## src/rtl/pc_seq_unit.sv

```systemverilog
// Program counter with sequential/branch/jump/call/return selection and a circular return-address stack.
// One-cycle update latency: controls sampled at an edge appear on pc after that edge; stall holds all state.
module pc_seq_unit #(
  parameter int unsigned      WIDTH     = 32,
  parameter logic [WIDTH-1:0] RESET_PC  = '0,
  parameter int unsigned      INC       = 1,
  parameter int unsigned      RAS_DEPTH = 4
) (
  input  logic                             clk,
  input  logic                             reset,
  input  logic                             stall,
  input  logic                             br_taken,
  input  logic [WIDTH-1:0]                 br_offset,
  input  logic                             jmp,
  input  logic                             call,
  input  logic [WIDTH-1:0]                 jmp_target,
  input  logic                             ret,
  output logic [WIDTH-1:0]                 pc,
  output logic [WIDTH-1:0]                 pc_plus,
  output logic [$clog2(RAS_DEPTH+1)-1:0]   ras_count,
  output logic                             ret_fault
);

  localparam int unsigned      CW    = $clog2(RAS_DEPTH + 1);
  localparam int unsigned      PW    = $clog2(RAS_DEPTH);
  localparam logic [WIDTH-1:0] INC_W = WIDTH'(INC);
  localparam logic [CW-1:0]    FULL  = CW'(RAS_DEPTH);

  typedef enum logic [2:0] {
    SEL_SEQ,
    SEL_BR,
    SEL_JMP,
    SEL_CALL,
    SEL_RET,
    SEL_FAULT,
    SEL_HOLD
  } sel_e;

  logic [WIDTH-1:0] pc_q, pc_d;
  logic [PW-1:0]    sp_q, sp_d;
  logic [CW-1:0]    cnt_q, cnt_d;
  logic             fault_q, fault_d;
  logic [WIDTH-1:0] ras_q [RAS_DEPTH];

  logic [PW-1:0]    sp_dec;
  logic [WIDTH-1:0] ras_top;
  logic             ras_empty;
  logic             ras_full;
  logic             push;
  sel_e             sel;

  assign pc_plus   = pc_q + INC_W;
  assign sp_dec    = sp_q - PW'(1);
  assign ras_top   = ras_q[sp_dec];
  assign ras_empty = (cnt_q == '0);
  assign ras_full  = (cnt_q == FULL);

  // Fixed priority; a ret against an empty stack degrades to a sequential step plus fault.
  always_comb begin
    sel = SEL_SEQ;
    if (stall)         sel = SEL_HOLD;
    else if (ret)      sel = ras_empty ? SEL_FAULT : SEL_RET;
    else if (call)     sel = SEL_CALL;
    else if (jmp)      sel = SEL_JMP;
    else if (br_taken) sel = SEL_BR;
  end

  always_comb begin
    pc_d    = pc_plus;
    sp_d    = sp_q;
    cnt_d   = cnt_q;
    fault_d = 1'b0;
    push    = 1'b0;
    unique case (sel)
      SEL_HOLD: begin
        pc_d = pc_q;
      end
      SEL_RET: begin
        pc_d  = ras_top;
        sp_d  = sp_dec;
        cnt_d = cnt_q - CW'(1);
      end
      SEL_FAULT: begin
        fault_d = 1'b1;
      end
      SEL_CALL: begin
        // When full the write slot is the oldest entry, so the stack wraps without moving data.
        pc_d = jmp_target;
        push = 1'b1;
        sp_d = sp_q + PW'(1);
        if (!ras_full) cnt_d = cnt_q + CW'(1);
      end
      SEL_JMP: begin
        pc_d = jmp_target;
      end
      SEL_BR: begin
        pc_d = pc_q + br_offset;
      end
      default: begin
        pc_d = pc_plus;
      end
    endcase
  end

  always_ff @(posedge clk) begin
    if (reset) begin
      pc_q    <= RESET_PC;
      sp_q    <= '0;
      cnt_q   <= '0;
      fault_q <= 1'b0;
    end else begin
      pc_q    <= pc_d;
      sp_q    <= sp_d;
      cnt_q   <= cnt_d;
      fault_q <= fault_d;
    end
  end

  // Stack storage carries no reset; entries are only read once written.
  always_ff @(posedge clk) begin
    if (push && !reset) ras_q[sp_q] <= pc_plus;
  end

  assign pc        = pc_q;
  assign ras_count = cnt_q;
  assign ret_fault = fault_q;

endmodule
```

## config.mk

```make
export PLATFORM = ihp-sg13g2
export DESIGN_NAME = pc_seq_unit
export DESIGN_NICKNAME = d
export VERILOG_FILES = /design/src/rtl/pc_seq_unit.sv
export SDC_FILE = /design/constraint.sdc
export NUM_CORES = 1
export LEC_CHECK = 0
export ABC_AREA = 0
export BUFFER_PORTS_ARGS = -buffer_cell sg13g2_buf_4
export CORE_ASPECT_RATIO = 0.75
export CORE_MARGIN = 20
export CORE_UTILIZATION = 63
export DETAILED_ROUTE_END_ITERATION = 10
export MAX_ROUTING_LAYER = Metal4
export PLACE_DENSITY = 0.94
export SETUP_SLACK_MARGIN = 0.3
export SLEW_MARGIN = 25
export SYNTH_ARGS = -nofsm -noshare
export SYNTH_HDL_FRONTEND = slang
export SYNTH_SLANG_ARGS = --single-unit
```

## constraint.sdc

```tcl
create_clock -name clk -period 3.85 [get_ports clk]
set_input_delay 0 -clock clk [delete_from_list [all_inputs] [get_ports clk]]
set_output_delay 0 -clock clk [all_outputs]
set_load 0.01 [all_outputs]
```

==> report_table.html, run 1 <==
<table>
<tr><th>Metric</th><th>Value</th></tr>
<tr><th colspan="2">Setup path</th></tr>
<tr><td>Terminus of the critical flop-to-flop path</td><td>pc[23]$_SDFFE_PP0N_</td></tr>
<tr><td>Kind of critical path</td><td>reg2reg</td></tr>
<tr><td>Origin of the critical flop-to-flop path</td><td>pc[2]$_SDFFE_PP0N_</td></tr>
<tr><td>Slowest CP cell</td><td>dlygate4sd3_1</td></tr>
<tr><td>Buf+Inv Stages, Crit Path</td><td>2</td></tr>
<tr><td>Largest stage delay on the critical path</td><td>0.41 ns</td></tr>
<tr><td>Required time at the worst-slack endpoint</td><td>about 4.1 ns</td></tr>
<tr><td>Family of cells with the greatest summed delay on the critical path</td><td>simple AND/OR/NAND/NOR gates</td></tr>
<tr><td>Arrival time of the worst setup path</td><td>3.75 ns</td></tr>
<tr><td>Highest fanout seen on the critical path</td><td>8</td></tr>
<tr><td>Crit path capture type</td><td>register</td></tr>
<tr><td>Reg-to-reg setup timing slack</td><td>between 0.3 and 0.4 ns</td></tr>
<tr><td>Setup crit start kind</td><td>register</td></tr>
<tr><td>R2R cell count</td><td>14</td></tr>
<tr><td>Crit-path cells</td><td>nand4_1 -&gt; buf_2 -&gt; nor4_2 -&gt; nand4_1 -&gt; nor2_1 -&gt; and2_1 -&gt; and3_1 -&gt; nand4_1 -&gt; or2_1 -&gt; xor2_1 -&gt; o21ai_1 -&gt; a21oi_1 -&gt; dlygate4sd3_1 -&gt; nor3_1</td></tr>
<tr><td>CP most frequent cell</td><td>nand4_1</td></tr>
<tr><th colspan="2">Floorplan</th></tr>
<tr><td>Effective utilization at floorplan</td><td>approximately 65%</td></tr>
<tr><td>Overall die width</td><td>236 um</td></tr>
<tr><td>Count of standard-cell rows</td><td>38</td></tr>
<tr><td>Boundary pin count</td><td>~140</td></tr>
<tr><td>Total die area</td><td>between 40000 and 50000 sq um</td></tr>
<tr><td>Die Ht</td><td>~190 um</td></tr>
<tr><td>Number of well-tap cells placed</td><td>0</td></tr>
<tr><td>Area of the core</td><td>roughly 28000 sq um</td></tr>
<tr><th colspan="2">Min path</th></tr>
<tr><td>Beginning of the worst hold path</td><td>jmp_target[26]</td></tr>
<tr><td>Hold crit path type</td><td>in2reg</td></tr>
<tr><td>Hold Path Cell Cnt</td><td>5</td></tr>
<tr><td>Worst hold path endpoint</td><td>pc[26]$_SDFFE_PP0N_</td></tr>
<tr><th colspan="2">Power</th></tr>
<tr><td>Net switching power of the design</td><td>between 1 and 1.5 mW</td></tr>
<tr><td>Leakage Power</td><td>546 nW</td></tr>
<tr><td>Relative contribution of sequential cells to total power</td><td>between 50% and 60%</td></tr>
<tr><td>Tot Pwr</td><td>~5.6 mW</td></tr>
<tr><td>Relative contribution of combinational cells to total power</td><td>between 10% and 20%</td></tr>
<tr><td>Maximum vdd drop</td><td>3.36 mV</td></tr>
<tr><td>Relative contribution of the clock network to total power</td><td>33.9%</td></tr>
<tr><td>Cell internal pwr</td><td>4.29 mW</td></tr>
<tr><td>Switching share of power</td><td>a little under a quarter</td></tr>
<tr><td>P per Cell Area</td><td>~240 nW/um^2</td></tr>
<tr><th colspan="2">Yosys</th></tr>
<tr><td>Netlist area before placement</td><td>~18000 sq um</td></tr>
<tr><td>Number of standard cells after synthesis</td><td>between 1000 and 1500</td></tr>
<tr><td>Combinational family with the most area after synthesis</td><td>compound AO/OA/AOI/OAI gates</td></tr>
<tr><td>XOR/XNOR share of the synthesized area</td><td>~7.3%</td></tr>
<tr><td>Area fraction in compound gates after synthesis</td><td>roughly 17%</td></tr>
<tr><td>Sequential area share after synthesis</td><td>between 40% and 50%</td></tr>
<tr><td>Cell variety after synth</td><td>32</td></tr>
<tr><td>Simple-gate share of the synthesized area</td><td>15.3%</td></tr>
<tr><td>Multiplexer share of the synthesized area</td><td>around 7.9%</td></tr>
<tr><td>Synthesized area per cell</td><td>16.5 sq um</td></tr>
<tr><td>Synth warnings</td><td>1</td></tr>
<tr><td>Number of synthesized register bits</td><td>~170</td></tr>
<tr><th colspan="2">CTS</th></tr>
<tr><td>Clock latency on the worst-skew pair</td><td>roughly 0.4 ns</td></tr>
<tr><td>Clock tree root driver cell</td><td>buf_8</td></tr>
<tr><td>Maximum level of the CTS H-tree</td><td>5</td></tr>
<tr><td>Number of clock buffers inserted by TritonCTS</td><td>around 50</td></tr>
<tr><td>TritonCTS clock tree</td><td>done</td></tr>
<tr><td>Max Root-Sink Buffers</td><td>3</td></tr>
<tr><td>Clock transition at the register clock pins on the worst setup and hold paths after CTS</td><td>roughly 0.03 ns</td></tr>
<tr><td>Total of cells resized after clock tree synthesis</td><td>0</td></tr>
<tr><td>Clk sink count</td><td>between 150 and 200</td></tr>
<tr><th colspan="2">Timing</th></tr>
<tr><td>Final Hold Violating Endpoints</td><td>0</td></tr>
<tr><td>Period utilisation layout</td><td>roughly 92%</td></tr>
<tr><td>Transition time at the pin with the least slew margin</td><td>roughly 0.78 ns</td></tr>
<tr><td>Clock tree skew after final layout</td><td>approximately 0.015 ns</td></tr>
<tr><td>Number of max-fanout violations in the final report</td><td>1</td></tr>
<tr><td>Time the worst path needs with I/O delays and setup</td><td>3.52 ns</td></tr>
<tr><td>Setup repair after global routing missed its margin</td><td>no</td></tr>
<tr><td>Total Negative Setup Slacks</td><td>0 ns</td></tr>
<tr><td>Highest clock rate</td><td>284 MHz</td></tr>
<tr><td>Max-slew headroom</td><td>roughly 69%</td></tr>
<tr><td>Total count of max-transition violations in the final report</td><td>0</td></tr>
<tr><td>Final setup violation count</td><td>0</td></tr>
<tr><td>Final-layout worst hold slack</td><td>around 0.05 ns</td></tr>
<tr><th colspan="2">Final layout</th></tr>
<tr><td>Area grow syn2layout</td><td>27.4%</td></tr>
<tr><td>Net count reported at finish</td><td>about 1600</td></tr>
<tr><td>Share of final-layout standard cells stronger than drive strength 1</td><td>approximately 13%</td></tr>
<tr><td>Final antenna diode count</td><td>0</td></tr>
<tr><th colspan="2">Routing</th></tr>
<tr><td>Total DRC errors in the routed layout</td><td>0</td></tr>
<tr><td>Via count</td><td>approximately 11000</td></tr>
<tr><td>Final routed wire length divided by cell count</td><td>40.6 um</td></tr>
<tr><td>Number of routed nets with antenna violations</td><td>0</td></tr>
<tr><td>Number of optimization iterations in the first detailed-route pass</td><td>7</td></tr>
<tr><td>DRT iter0 DRCs</td><td>approximately 1800</td></tr>
<tr><td>Total wirelength of the detailed-routed design</td><td>just over 60000 um</td></tr>
<tr><td>Detail-routed via count per cell</td><td>7.59</td></tr>
<tr><th colspan="2">Global routing</th></tr>
<tr><td>First-pass GRT wire length</td><td>around 90000 um</td></tr>
<tr><td>Largest net degree at the start of global routing</td><td>17</td></tr>
<tr><td>Total gr overflow</td><td>0</td></tr>
<tr><td>Global routing usage summed across all routing layers</td><td>between 20% and 30%</td></tr>
<tr><td>Vias in the first global route</td><td>around 11000</td></tr>
<tr><td>Number of antenna violations at the first check in global routing</td><td>0</td></tr>
<tr><th colspan="2">Status</th></tr>
<tr><td>Failing checks</td><td>fanout limit</td></tr>
<tr><td>Run status</td><td>complete, but fails checks</td></tr>
<tr><th colspan="2">Run</th></tr>
<tr><td>Max-cap violations</td><td>0</td></tr>
<tr><th colspan="2">Placed design</th></tr>
<tr><td>Final HPWL from detailed placement</td><td>35000 um</td></tr>
<tr><td>Placer's final routability congestion estimate</td><td>slightly above 0.6</td></tr>
<tr><td>IO Port Bufs</td><td>138</td></tr>
</table>
-- routing by layer --
metal | part of all wire [%] | GRT usage (%) | routed length [um]
Metal2 | 41 | 42.4 | 25100
Metal4 | 18 | 6.22 | 10800
Metal3 | 41 | 25.8 | 25000
Metal5 | 0 | - | 0
-- registers in the layout (all words and copies together), names as in the netlist --
signal and cells:
ras_count 3, ret_fault 1, ras_q 128, pc 32, sp_q 2
-- through the flow --
stage | utilization, % | instance area (sq um) | setup WS [ns] | std cells
2_1_floorplan | - | 19400 | 1.17 | 1270
3_3_place_gp | 74.5 | 20900 | 0.946 | 1401
3_5_place_dp | 74.5 | 20900 | 0.721 | 1401
4_1_cts | 82.1 | 23100 | 0.416 | 1493
5_1_grt | 82.3 | 23200 | 0.229 | 1501
6_report | 82.3 | 23200 | 0.325 | 1501
-- power by group through the flow --
stage / clock network, mW / logic, mW / registers [mW]
floorplan: 0 / 0.488 / 2.78
global placement: 0 / 0.662 / 2.82
detailed placement: 0 / 0.704 / 2.83
CTS: 1.84 / 0.779 / 2.83
global route: 1.94 / 0.893 / 2.87
finish: 1.90 / 0.855 / 2.85
-- worst max path at each step --
stage,startpoint,to,cells after the start,slack [ns]
floorplan,pc[2]$_SDFFE_PP0N_,pc[31]$_SDFFE_PP0N_,15,1.17
global placement,pc[2]$_SDFFE_PP0N_,pc[31]$_SDFFE_PP0N_,13,0.95
detailed placement,pc[2]$_SDFFE_PP0N_,pc[31]$_SDFFE_PP0N_,13,0.72
CTS,pc[2]$_SDFFE_PP0N_,pc[30]$_SDFFE_PP0N_,13,0.42
global route,pc[2]$_SDFFE_PP0N_,pc[31]$_SDFFE_PP0N_,15,0.23
finish,pc[2]$_SDFFE_PP0N_,pc[23]$_SDFFE_PP0N_,14,0.33
-- synth_stat cells --
master           n  area [sq um]
dfrbpq_1       166          8130
o21ai_1        116          1050
a21oi_1        115          1040
nand2_1        112           813
nor2_1         106           769
xnor2_1         68           987
inv_1           62           337
buf_1           60           435
a221oi_1        45           653
mux4_1          32          1220
buf_4           29           421
nor3_1          24           218
xor2_1          24           348
nor2b_1         23           209
and2_1          16           145
or2_1           16           145
nand3_1         15           136
a21o_1          13           165
a22oi_1         13           141
mux2_1          12           218
nand2b_1         7          63.5
nand4_1          7          76.2
and3_1           4          50.8
nor4_1           4          43.5
buf_16           3           136
buf_8            3          70.8
nor4_2           3          65.3
dlygate4sd2_1    2          29.0
nand3b_1         2          25.4
and4_1           1          14.5
inv_4            1          10.9
tiehi            1          7.26
-- layout by cell type (no fill, tap or decap), drive strengths merged, types with 13 or more instances in the layout --
cell type | netlist | final
nor3 | 24 | 24
a221oi | 45 | 45
mux4 | 32 | 32
a21oi | 115 | 115
inv | 63 | 69
xnor2 | 68 | 68
nand3 | 15 | 15
nor2 | 106 | 106
o21ai | 116 | 116
dlygate4sd3 | 0 | 38
buf | 95 | 284
tiehi | 1 | 166
a22oi | 13 | 13
dfrbpq | 166 | 166
xor2 | 24 | 24
and2 | 16 | 16
a21o | 13 | 13
or2 | 16 | 16
nor2b | 23 | 23
nand2 | 112 | 112
-- layout make-up --
type | count | area [sq um]
clock buffers | 49 | 1500
clock inverters | 6 | 32.7
fillers | 804 | 4980
inverters | 63 | 348
multi-input cells | 778 | 8600
flip-flops and latches | 166 | 8130
tie cells | 166 | 1200
repair buffers | 273 | 3330
-- cell families (layout without fill, tap and decap cells) --
kind of cell / Yosys count / after routing
compound gates: 302 / 302
xor+xnor: 92 / 92
buf+inv: 160 / 391
flops: 166 / 166
mux: 44 / 44
other cells: 1 / 166
simple gates: 340 / 340
-- tightest hold or removal path, delay by kind of cell --
| kind | cells | cell delay [ns] |
|---|---|---|
| AOI/OAI and AO/OA | 3 | 0.20 |
| and+or+nand+nor | 1 | 0.09 |
| buffers and inverters | 1 | 0.06 |
-- timing repair --
action	4_1_cts	5_1_grt
hold buffers	37	1
setup buffers	0	7
hold endpoints to repair	28	1
endpoints found under the setup margin	0	10
Note: power is estimated with default switching activity, not from simulation.
==> run 2: changes to the inputs <==
--- a/config.mk
+++ b/config.mk
@@ -7,12 +7,15 @@
 export LEC_CHECK = 0
 export ABC_AREA = 0
 export BUFFER_PORTS_ARGS = -buffer_cell sg13g2_buf_4
+export CELL_PAD_IN_SITES_DETAIL_PLACEMENT = 0
+export CELL_PAD_IN_SITES_GLOBAL_PLACEMENT = 1
 export CORE_ASPECT_RATIO = 0.75
 export CORE_MARGIN = 20
-export CORE_UTILIZATION = 63
+export CORE_UTILIZATION = 45
 export DETAILED_ROUTE_END_ITERATION = 10
+export GPL_TIMING_DRIVEN = 0
 export MAX_ROUTING_LAYER = Metal4
-export PLACE_DENSITY = 0.94
+export PLACE_DENSITY = 0.85
 export SETUP_SLACK_MARGIN = 0.3
 export SLEW_MARGIN = 25
 export SYNTH_ARGS = -nofsm -noshare
==> run 2 against run 1 <==
Against the previous run:
- critical path depth up 3
- combinational power shrank 5.0%
- sequential share of layout area decreased by 1.2 points
- clock-buffer cell count did not move
- largest power group unchanged
- final area up 3.4%
- via count decreased by 17%
- the flow still finishes with violations (fanout limit)
- sequential power fell by 2%
- clock skew increased by 0.0014 ns
- setup slack better by 0.19 ns
- non-clock buffer count increased by 62
- global-route usage decreased by 9.1 points
- wire length fell by 17%
==> report_table.html, run 2 (same netlist as run 1, synthesis figures left out) <==
<table>
<tr><th>Metric</th><th>Value</th></tr>
<tr><th colspan="2">Status</th></tr>
<tr><td>Run status</td><td>complete, but fails checks</td></tr>
<tr><td>Failing checks</td><td>fanout limit</td></tr>
<tr><th colspan="2">Timing</th></tr>
<tr><td>Setup repair after global routing missed its margin</td><td>no</td></tr>
<tr><td>Total Negative Setup Slacks</td><td>0 ns</td></tr>
<tr><td>Final setup violation count</td><td>0</td></tr>
<tr><td>Max-slew headroom</td><td>between 70% and 80%</td></tr>
<tr><td>Worst setup slack after layout</td><td>0.515 ns</td></tr>
<tr><td>Final Hold Violating Endpoints</td><td>0</td></tr>
<tr><td>Total count of max-transition violations in the final report</td><td>0</td></tr>
<tr><td>Clock tree skew after final layout</td><td>~0.016 ns</td></tr>
<tr><td>Highest clock rate</td><td>300 MHz</td></tr>
<tr><td>Transition time at the pin with the least slew margin</td><td>0.510 ns</td></tr>
<tr><td>Time the worst path needs with I/O delays and setup</td><td>3.34 ns</td></tr>
<tr><td>Final-layout worst hold slack</td><td>about 0.034 ns</td></tr>
<tr><td>Number of max-fanout violations in the final report</td><td>1</td></tr>
<tr><td>Period utilisation layout</td><td>86.6%</td></tr>
<tr><th colspan="2">Setup path</th></tr>
<tr><td>Setup crit start kind</td><td>register</td></tr>
<tr><td>R2R cell count</td><td>17</td></tr>
<tr><td>Crit path capture type</td><td>register</td></tr>
<tr><td>Kind of critical path</td><td>reg2reg</td></tr>
<tr><td>Highest fanout seen on the critical path</td><td>8</td></tr>
<tr><td>Arrival time of the worst setup path</td><td>about 3.6 ns</td></tr>
<tr><td>Required time at the worst-slack endpoint</td><td>between 4 and 5 ns</td></tr>
<tr><th colspan="2">Final layout</th></tr>
<tr><td>Number of flip-flops in the largest register</td><td>around 130</td></tr>
<tr><td>Filler cell count in the final layout</td><td>2059</td></tr>
<tr><td>Area grow syn2layout</td><td>31.7%</td></tr>
<tr><td>Register containing the most flip-flops in the final layout</td><td>ras_q</td></tr>
<tr><td>Post-layout instance count excluding filler cells</td><td>approximately 1600</td></tr>
<tr><td>Share of final-layout standard cells stronger than drive strength 1</td><td>14.4%</td></tr>
<tr><td>Area used by sequential logic in the layout</td><td>about 8100 sq um</td></tr>
<tr><td>Final antenna diode count</td><td>0</td></tr>
<tr><td>Net count reported at finish</td><td>1630</td></tr>
<tr><td>Commonest non-fill, non-tap cells in the layout</td><td>166 x dfrbpq_1, 166 x tiehi, 164 x buf_4, 125 x buf_1, 116 x o21ai_1</td></tr>
<tr><td>Footprint of the multi-input gates</td><td>between 8000 and 9000 sq um</td></tr>
<tr><th colspan="2">Floorplan</th></tr>
<tr><td>Area of the core</td><td>between 30000 and 40000 sq um</td></tr>
<tr><td>Effective utilization at floorplan</td><td>46.1%</td></tr>
<tr><td>Number of well-tap cells placed</td><td>0</td></tr>
<tr><td>Die Ht</td><td>214 um</td></tr>
<tr><td>Overall die width</td><td>roughly 270 um</td></tr>
<tr><td>Count of standard-cell rows</td><td>45</td></tr>
<tr><td>Boundary pin count</td><td>139</td></tr>
<tr><td>Total die area</td><td>58300 sq um</td></tr>
<tr><th colspan="2">Routing</th></tr>
<tr><td>Total wirelength of the detailed-routed design</td><td>approximately 50000 um</td></tr>
<tr><td>Wire length on Metal2</td><td>~24000 um</td></tr>
<tr><td>Detail-routed via count per cell</td><td>between 6 and 7</td></tr>
<tr><td>Number of optimization iterations in the first detailed-route pass</td><td>6</td></tr>
<tr><td>Total DRC errors in the routed layout</td><td>0</td></tr>
<tr><td>Final routed wire length divided by cell count</td><td>around 33 um</td></tr>
<tr><td>Total Metal4 wirelength after detailed routing</td><td>about 2000 um</td></tr>
<tr><td>DRT iter0 DRCs</td><td>roughly 560</td></tr>
<tr><td>Metal3 WL</td><td>24500 um</td></tr>
<tr><td>Number of routed nets with antenna violations</td><td>0</td></tr>
<tr><td>Via count</td><td>around 9500</td></tr>
<tr><th colspan="2">Power</th></tr>
<tr><td>P per Cell Area</td><td>228 nW/um^2</td></tr>
<tr><td>Leakage Power</td><td>1140 nW</td></tr>
<tr><td>Maximum vdd drop</td><td>4.05 mV</td></tr>
<tr><th colspan="2">CTS</th></tr>
<tr><td>Clock transition at the register clock pins on the worst setup and hold paths after CTS</td><td>0.03 ns</td></tr>
<tr><td>Max Root-Sink Buffers</td><td>3</td></tr>
<tr><td>Clk sink count</td><td>166</td></tr>
<tr><td>TritonCTS clock tree</td><td>done</td></tr>
<tr><td>Total of cells resized after clock tree synthesis</td><td>0</td></tr>
<tr><td>Clock tree root driver cell</td><td>buf_8</td></tr>
<tr><td>Maximum level of the CTS H-tree</td><td>5</td></tr>
<tr><td>Clock latency on the worst-skew pair</td><td>about 0.38 ns</td></tr>
<tr><td>Number of clock buffers inserted by TritonCTS</td><td>roughly 50</td></tr>
<tr><th colspan="2">Placed design</th></tr>
<tr><td>Pre-CTS setup slack</td><td>0.166 ns</td></tr>
<tr><td>Placer's final routability congestion estimate</td><td>between 0.5 and 0.6</td></tr>
<tr><td>Final HPWL from detailed placement</td><td>40300 um</td></tr>
<tr><td>IO Port Bufs</td><td>approximately 140</td></tr>
<tr><td>Number of placed cells counting well taps</td><td>around 1500</td></tr>
<tr><th colspan="2">Min path</th></tr>
<tr><td>Hold crit path type</td><td>in2reg</td></tr>
<tr><td>Hold Path Cell Cnt</td><td>5</td></tr>
<tr><th colspan="2">Global routing</th></tr>
<tr><td>Total gr overflow</td><td>0</td></tr>
<tr><td>Global routing usage summed across all routing layers</td><td>15.8%</td></tr>
<tr><td>Vias in the first global route</td><td>just under 10000</td></tr>
<tr><td>First-pass GRT wire length</td><td>between 70000 and 80000 um</td></tr>
<tr><td>Number of antenna violations at the first check in global routing</td><td>0</td></tr>
<tr><td>Largest net degree at the start of global routing</td><td>17</td></tr>
<tr><th colspan="2">Run</th></tr>
<tr><td>Max-cap violations</td><td>0</td></tr>
</table>
-- run 2: changes by cell type in the layout (fill, tap and decap cells not counted) --
cell           delta
buf_1            +30
dlygate4sd2_1     +2
buf_16            +3
buf_4            +26
dlygate4sd3_1     -2
buf_8             +3
-- run 2: power breakdown --
part           internal (mW)  switching [mW]
registers               2.69           0.100
logic                  0.390           0.422
clock network           1.24           0.613
total                   4.32            1.14
-- run 2: area by class of cell --
cell class              count  share of cell area (%)
tie cells                 166                    5.03
plain buffers              97                    4.56
clock inverters             6                   0.136
multi-input cells         778                    35.9
repair buffers            238                    12.7
flip-flops and latches    166                    33.9
clock buffers              49                    6.28
inverters                  63                    1.45
-- run 2: worst max-delay path, cell delays in order (launching register included) --
cell and delay, ns:
dfrbpq_1 0.23, buf_16 0.10, buf_1 0.19, nand4_1 0.16, buf_2 0.13, nor4_2 0.18, nand4_1 0.28, nor4_2 0.25
nand4_1 0.21, nor4_2 0.24, and3_1 0.17, buf_4 0.11, nand2_1 0.06, xnor2_1 0.30, o21ai_1 0.13, a21oi_1 0.08
dlygate4sd3_1 0.38, nor2b_1 0.03
-- run 2: worst paths after layout --
path	startpoint	to	slack, ns
min	br_offset[2]	pc[2]$_SDFFE_PP0N_	0.03
min reg2reg	ras_q[2][0]$_DFFE_PP_	ras_q[2][0]$_DFFE_PP_	0.28
max reg2reg	pc[0]$_SDFFE_PP0N_	pc[29]$_SDFFE_PP0N_	0.51
max	pc[0]$_SDFFE_PP0N_	pc[29]$_SDFFE_PP0N_	0.51
-- run 2: repair_timing --
action	CTS	global route
endpoints found under the setup margin	2	7
hold buffers	36	0
hold endpoints to repair	26	0
setup buffers	2	4
pin swaps	1	3
-- run 2: through the flow --
stage	cell area [sq um]	power (mW)	util [%]
floorplan	19400	3.27	-
CTS	23900	5.44	60.7
finish	24000	5.46	60.7
global route	24000	5.62	60.7
global placement	21300	3.54	54.1
detailed placement	21800	3.58	55.2
-- run 2: routing by layer --
metal   up-vias  share of wire (%)  global-route usage (%)
Metal5        -                  0                       -
Metal4        0                3.9                   0.255
Metal3      297                 48                    19.8
Metal2     4426                 48                    26.1
Metal1     4739                  -                       -
==> run 3: changes to the inputs <==
--- a/config.mk
+++ b/config.mk
@@ -10,8 +10,8 @@
 export CELL_PAD_IN_SITES_DETAIL_PLACEMENT = 0
 export CELL_PAD_IN_SITES_GLOBAL_PLACEMENT = 1
 export CORE_ASPECT_RATIO = 0.75
-export CORE_MARGIN = 20
-export CORE_UTILIZATION = 45
+export CORE_MARGIN = 25
+export CORE_UTILIZATION = 43
 export DETAILED_ROUTE_END_ITERATION = 10
 export GPL_TIMING_DRIVEN = 0
 export MAX_ROUTING_LAYER = Metal4
==> constraint.sdc (replaced) <==
create_clock -name clk -period 2.71 [get_ports clk]
set_input_delay 0 -clock clk [delete_from_list [all_inputs] [get_ports clk]]
set_output_delay 0 -clock clk [all_outputs]
set_load 0.01 [all_outputs]
==> run 3 against run 2 <==
Against the previous run:
- the run still ends with fanout limit unresolved
- utilization decreased by 0.11 points
- cell count increased by 3.8%
- first-iteration DRC count increased by 17%
- combinational power increased by 51%
- largest cell class unchanged
==> report_table.html, run 3 (same netlist as run 1, synthesis figures left out) <==
<table>
<tr><th>Metric</th><th>Value</th></tr>
<tr><th colspan="2">Floorplan</th></tr>
<tr><td>Total die area</td><td>between 60000 and 70000 sq um</td></tr>
<tr><td>Number of well-tap cells placed</td><td>0</td></tr>
<tr><td>Area of the core</td><td>41100 sq um</td></tr>
<tr><td>Die Ht</td><td>228 um</td></tr>
<tr><td>Overall die width</td><td>approximately 290 um</td></tr>
<tr><td>Count of standard-cell rows</td><td>46</td></tr>
<tr><td>Effective utilization at floorplan</td><td>between 40% and 50%</td></tr>
<tr><td>Boundary pin count</td><td>roughly 140</td></tr>
<tr><th colspan="2">Setup path</th></tr>
<tr><td>R2R cell count</td><td>20</td></tr>
<tr><td>Largest stage delay on the critical path</td><td>between 0.2 and 0.25 ns</td></tr>
<tr><td>Slowest CP cell</td><td>dfrbpq_2</td></tr>
<tr><td>Buf+Inv Stages, Crit Path</td><td>9</td></tr>
<tr><td>Terminus of the critical flop-to-flop path</td><td>pc[27]$_SDFFE_PP0N_</td></tr>
<tr><td>Arrival time of the worst setup path</td><td>roughly 2.6 ns</td></tr>
<tr><td>Family of cells with the greatest summed delay on the critical path</td><td>simple AND/OR/NAND/NOR gates</td></tr>
<tr><td>CP most frequent cell</td><td>buf_2</td></tr>
<tr><td>Launch point of the critical path</td><td>pc[1]$_SDFFE_PP0N_</td></tr>
<tr><td>Setup crit start kind</td><td>register</td></tr>
<tr><td>Required time at the worst-slack endpoint</td><td>roughly 2.7 ns</td></tr>
<tr><td>Highest fanout seen on the critical path</td><td>4</td></tr>
<tr><td>Kind of critical path</td><td>reg2out</td></tr>
<tr><td>Crit-path cells</td><td>buf_16 -&gt; nand4_1 -&gt; nor4_2 -&gt; nand4_1 -&gt; buf_2 -&gt; buf_1 -&gt; buf_2 -&gt; nor2_2 -&gt; and2_1 -&gt; buf_2 -&gt; and3_1 -&gt; nand4_1 -&gt; buf_2 -&gt; buf_2 -&gt; nor4_2 -&gt; xnor2_1 -&gt; inv_1 -&gt; buf_8</td></tr>
<tr><td>Crit path capture type</td><td>primary output</td></tr>
<tr><td>Origin of the critical flop-to-flop path</td><td>pc[1]$_SDFFE_PP0N_</td></tr>
<tr><td>Reg-to-reg setup timing slack</td><td>roughly 0.16 ns</td></tr>
<tr><th colspan="2">Final layout</th></tr>
<tr><td>Register containing the most flip-flops in the final layout</td><td>ras_q</td></tr>
<tr><td>Post-layout instance count excluding filler cells</td><td>between 1500 and 2000</td></tr>
<tr><td>Layout Utilization</td><td>between 60% and 70%</td></tr>
<tr><td>Most common library cell in the layout ignoring fill and taps</td><td>tiehi</td></tr>
<tr><td>Share of final-layout standard cells stronger than drive strength 1</td><td>a little under a fifth</td></tr>
<tr><td>Net count reported at finish</td><td>1689</td></tr>
<tr><td>Final antenna diode count</td><td>0</td></tr>
<tr><td>Commonest non-fill, non-tap cells in the layout</td><td>166 x tiehi, 163 x dfrbpq_1, 154 x buf_4, 153 x buf_1, 116 x o21ai_1</td></tr>
<tr><td>Number of flip-flops in the largest register</td><td>around 130</td></tr>
<tr><td>Filler cell count in the final layout</td><td>around 2100</td></tr>
<tr><td>Area grow syn2layout</td><td>37.2%</td></tr>
<tr><th colspan="2">Placed design</th></tr>
<tr><td>Placer's final routability congestion estimate</td><td>about 0.66</td></tr>
<tr><td>Number of placed cells counting well taps</td><td>between 1000 and 1500</td></tr>
<tr><td>Final HPWL from detailed placement</td><td>roughly 41000 um</td></tr>
<tr><td>IO Port Bufs</td><td>~140</td></tr>
<tr><td>Pre-CTS setup slack</td><td>-0.573 ns</td></tr>
<tr><th colspan="2">Routing</th></tr>
<tr><td>Total DRC errors in the routed layout</td><td>0</td></tr>
<tr><td>Final routed wire length divided by cell count</td><td>between 30 and 40 um</td></tr>
<tr><td>Metal3 WL</td><td>between 20000 and 25000 um</td></tr>
<tr><td>Detail-routed via count per cell</td><td>a little over 6</td></tr>
<tr><td>Via count</td><td>a little under 10000</td></tr>
<tr><td>Number of routed nets with antenna violations</td><td>0</td></tr>
<tr><td>Total Metal4 wirelength after detailed routing</td><td>between 2000 and 3000 um</td></tr>
<tr><td>Wire length on Metal2</td><td>24700 um</td></tr>
<tr><td>Total wirelength of the detailed-routed design</td><td>~52000 um</td></tr>
<tr><td>Number of optimization iterations in the first detailed-route pass</td><td>5</td></tr>
<tr><td>DRT iter0 DRCs</td><td>655</td></tr>
<tr><th colspan="2">Status</th></tr>
<tr><td>Run status</td><td>complete, but fails checks</td></tr>
<tr><td>Failing checks</td><td>fanout limit</td></tr>
<tr><th colspan="2">Global routing</th></tr>
<tr><td>Global routing usage summed across all routing layers</td><td>about 14%</td></tr>
<tr><td>Vias in the first global route</td><td>a little under 10000</td></tr>
<tr><td>Total gr overflow</td><td>0</td></tr>
<tr><td>Number of antenna violations at the first check in global routing</td><td>0</td></tr>
<tr><td>Largest net degree at the start of global routing</td><td>17</td></tr>
<tr><td>First-pass GRT wire length</td><td>74800 um</td></tr>
<tr><th colspan="2">Timing</th></tr>
<tr><td>Setup repair after global routing missed its margin</td><td>yes</td></tr>
<tr><td>Clock tree skew after final layout</td><td>0.00827 ns</td></tr>
<tr><td>Period utilisation layout</td><td>between 90% and 100%</td></tr>
<tr><td>Final setup violation count</td><td>0</td></tr>
<tr><td>Transition time at the pin with the least slew margin</td><td>between 0.4 and 0.5 ns</td></tr>
<tr><td>Number of max-fanout violations in the final report</td><td>1</td></tr>
<tr><td>Final-layout worst hold slack</td><td>about 0.024 ns</td></tr>
<tr><td>Time the worst path needs with I/O delays and setup</td><td>approximately 2.5 ns</td></tr>
<tr><td>Highest clock rate</td><td>around 390 MHz</td></tr>
<tr><td>Worst setup slack after layout</td><td>about 0.16 ns</td></tr>
<tr><td>Max-slew headroom</td><td>80.8%</td></tr>
<tr><td>Final Hold Violating Endpoints</td><td>0</td></tr>
<tr><td>Total count of max-transition violations in the final report</td><td>0</td></tr>
<tr><th colspan="2">Power</th></tr>
<tr><td>Relative contribution of combinational cells to total power</td><td>between 15 and 20%</td></tr>
<tr><td>Cell internal pwr</td><td>between 6 and 7 mW</td></tr>
<tr><td>Switching share of power</td><td>a little over a fifth</td></tr>
<tr><td>Relative contribution of the clock network to total power</td><td>about a third</td></tr>
<tr><td>Net switching power of the design</td><td>around 1.6 mW</td></tr>
<tr><td>Maximum vdd drop</td><td>~5.7 mV</td></tr>
<tr><td>Relative contribution of sequential cells to total power</td><td>50.7%</td></tr>
<tr><td>Leakage Power</td><td>1200 nW</td></tr>
<tr><td>P per Cell Area</td><td>between 300 and 400 nW/um^2</td></tr>
<tr><th colspan="2">CTS</th></tr>
<tr><td>Clock transition at the register clock pins on the worst setup and hold paths after CTS</td><td>~0.030 ns</td></tr>
<tr><td>Clock tree root driver cell</td><td>buf_8</td></tr>
<tr><td>TritonCTS clock tree</td><td>done</td></tr>
<tr><td>Max Root-Sink Buffers</td><td>3</td></tr>
<tr><td>Number of clock buffers inserted by TritonCTS</td><td>49</td></tr>
<tr><td>Maximum level of the CTS H-tree</td><td>5</td></tr>
<tr><td>Clock latency on the worst-skew pair</td><td>0.37 ns</td></tr>
<tr><td>Clk sink count</td><td>166</td></tr>
<tr><th colspan="2">Run</th></tr>
<tr><td>Max-cap violations</td><td>0</td></tr>
<tr><th colspan="2">Min path</th></tr>
<tr><td>Hold Path Cell Cnt</td><td>5</td></tr>
<tr><td>Beginning of the worst hold path</td><td>br_offset[1]</td></tr>
<tr><td>Hold crit path type</td><td>in2reg</td></tr>
<tr><td>Worst hold path endpoint</td><td>pc[1]$_SDFFE_PP0N_</td></tr>
</table>
[run 3: layout make-up]
cell class | count | area, sq um | area share (%)
buffer | 97 | 1120 | 4.51
timing repair buffer | 297 | 3840 | 15.4
multi-input combinational | 778 | 8740 | 35.0
tie | 166 | 1200 | 4.83
clock inverter | 6 | 32.7 | 0.131
sequential | 166 | 8140 | 32.6
inverter | 63 | 365 | 1.46
clock buffer | 50 | 1510 | 6.06
[run 3: power by group through the flow]
| stage | sequential [mW] | combinational (mW) | clock (mW) |
|---|---|---|---|
| after floorplan | 3.95 | 0.693 | 0 |
| after global placement | 3.98 | 1.05 | 0 |
| after detailed placement | 3.99 | 1.10 | 0 |
| after CTS | 3.96 | 1.16 | 2.62 |
| after global routing | 3.99 | 1.33 | 2.73 |
| final | 3.97 | 1.23 | 2.62 |
[run 3: repair_timing]
action                     CTS  global route
hold endpoints to repair    25             0
gates resized for setup     24            64
setup buffers               45            26
setup endpoints to repair   76            70
pin swaps                   30            37
hold buffers                30             0
[run 3: through the flow]
| stage | setup TNS, ns | power (mW) | cell area (sq um) |
|---|---|---|---|
| after floorplan | 0 | 4.65 | 19400 |
| after detailed placement | -2.18 | 5.09 | 21800 |
| after global routing | -0.115 | 8.06 | 24900 |
| after CTS | 0 | 7.75 | 24300 |
| final | 0 | 7.82 | 24900 |
| after global placement | -1.93 | 5.03 | 21300 |
[run 3: per-layer routing]
metal / share of wire (%) / up-vias / global-route usage [%]
Metal2: 47 / 4574 / 23.1
Metal1: - / 4853 / -
Metal3: 47 / 365 / 17.7
Metal5: 0 / - / -
Metal4: 5.4 / 0 / 0.407
[run 3: worst max-delay path by stage]
stage	slack [ns]	end	depth (start not counted)
after global routing	-0.07	pc[31]$_SDFFE_PP0N_	18
after CTS	0.09	pc[31]$_SDFFE_PP0N_	18
after global placement	-0.58	pc[31]$_SDFFE_PP0N_	15
after floorplan	0.22	pc[31]$_SDFFE_PP0N_	15
final	0.16	pc_plus[27]	18
after detailed placement	-0.57	pc[31]$_SDFFE_PP0N_	15
[run 3: worst register-to-register path: cells and delay by family (launching register included)]
| kind | cells | stage delay, ns |
|---|---|---|
| flops | 1 | 0.21 |
| buf+inv | 9 | 0.81 |
| simple gates | 9 | 1.11 |
| xor+xnor | 1 | 0.14 |
| compound gates | 1 | 0.17 |
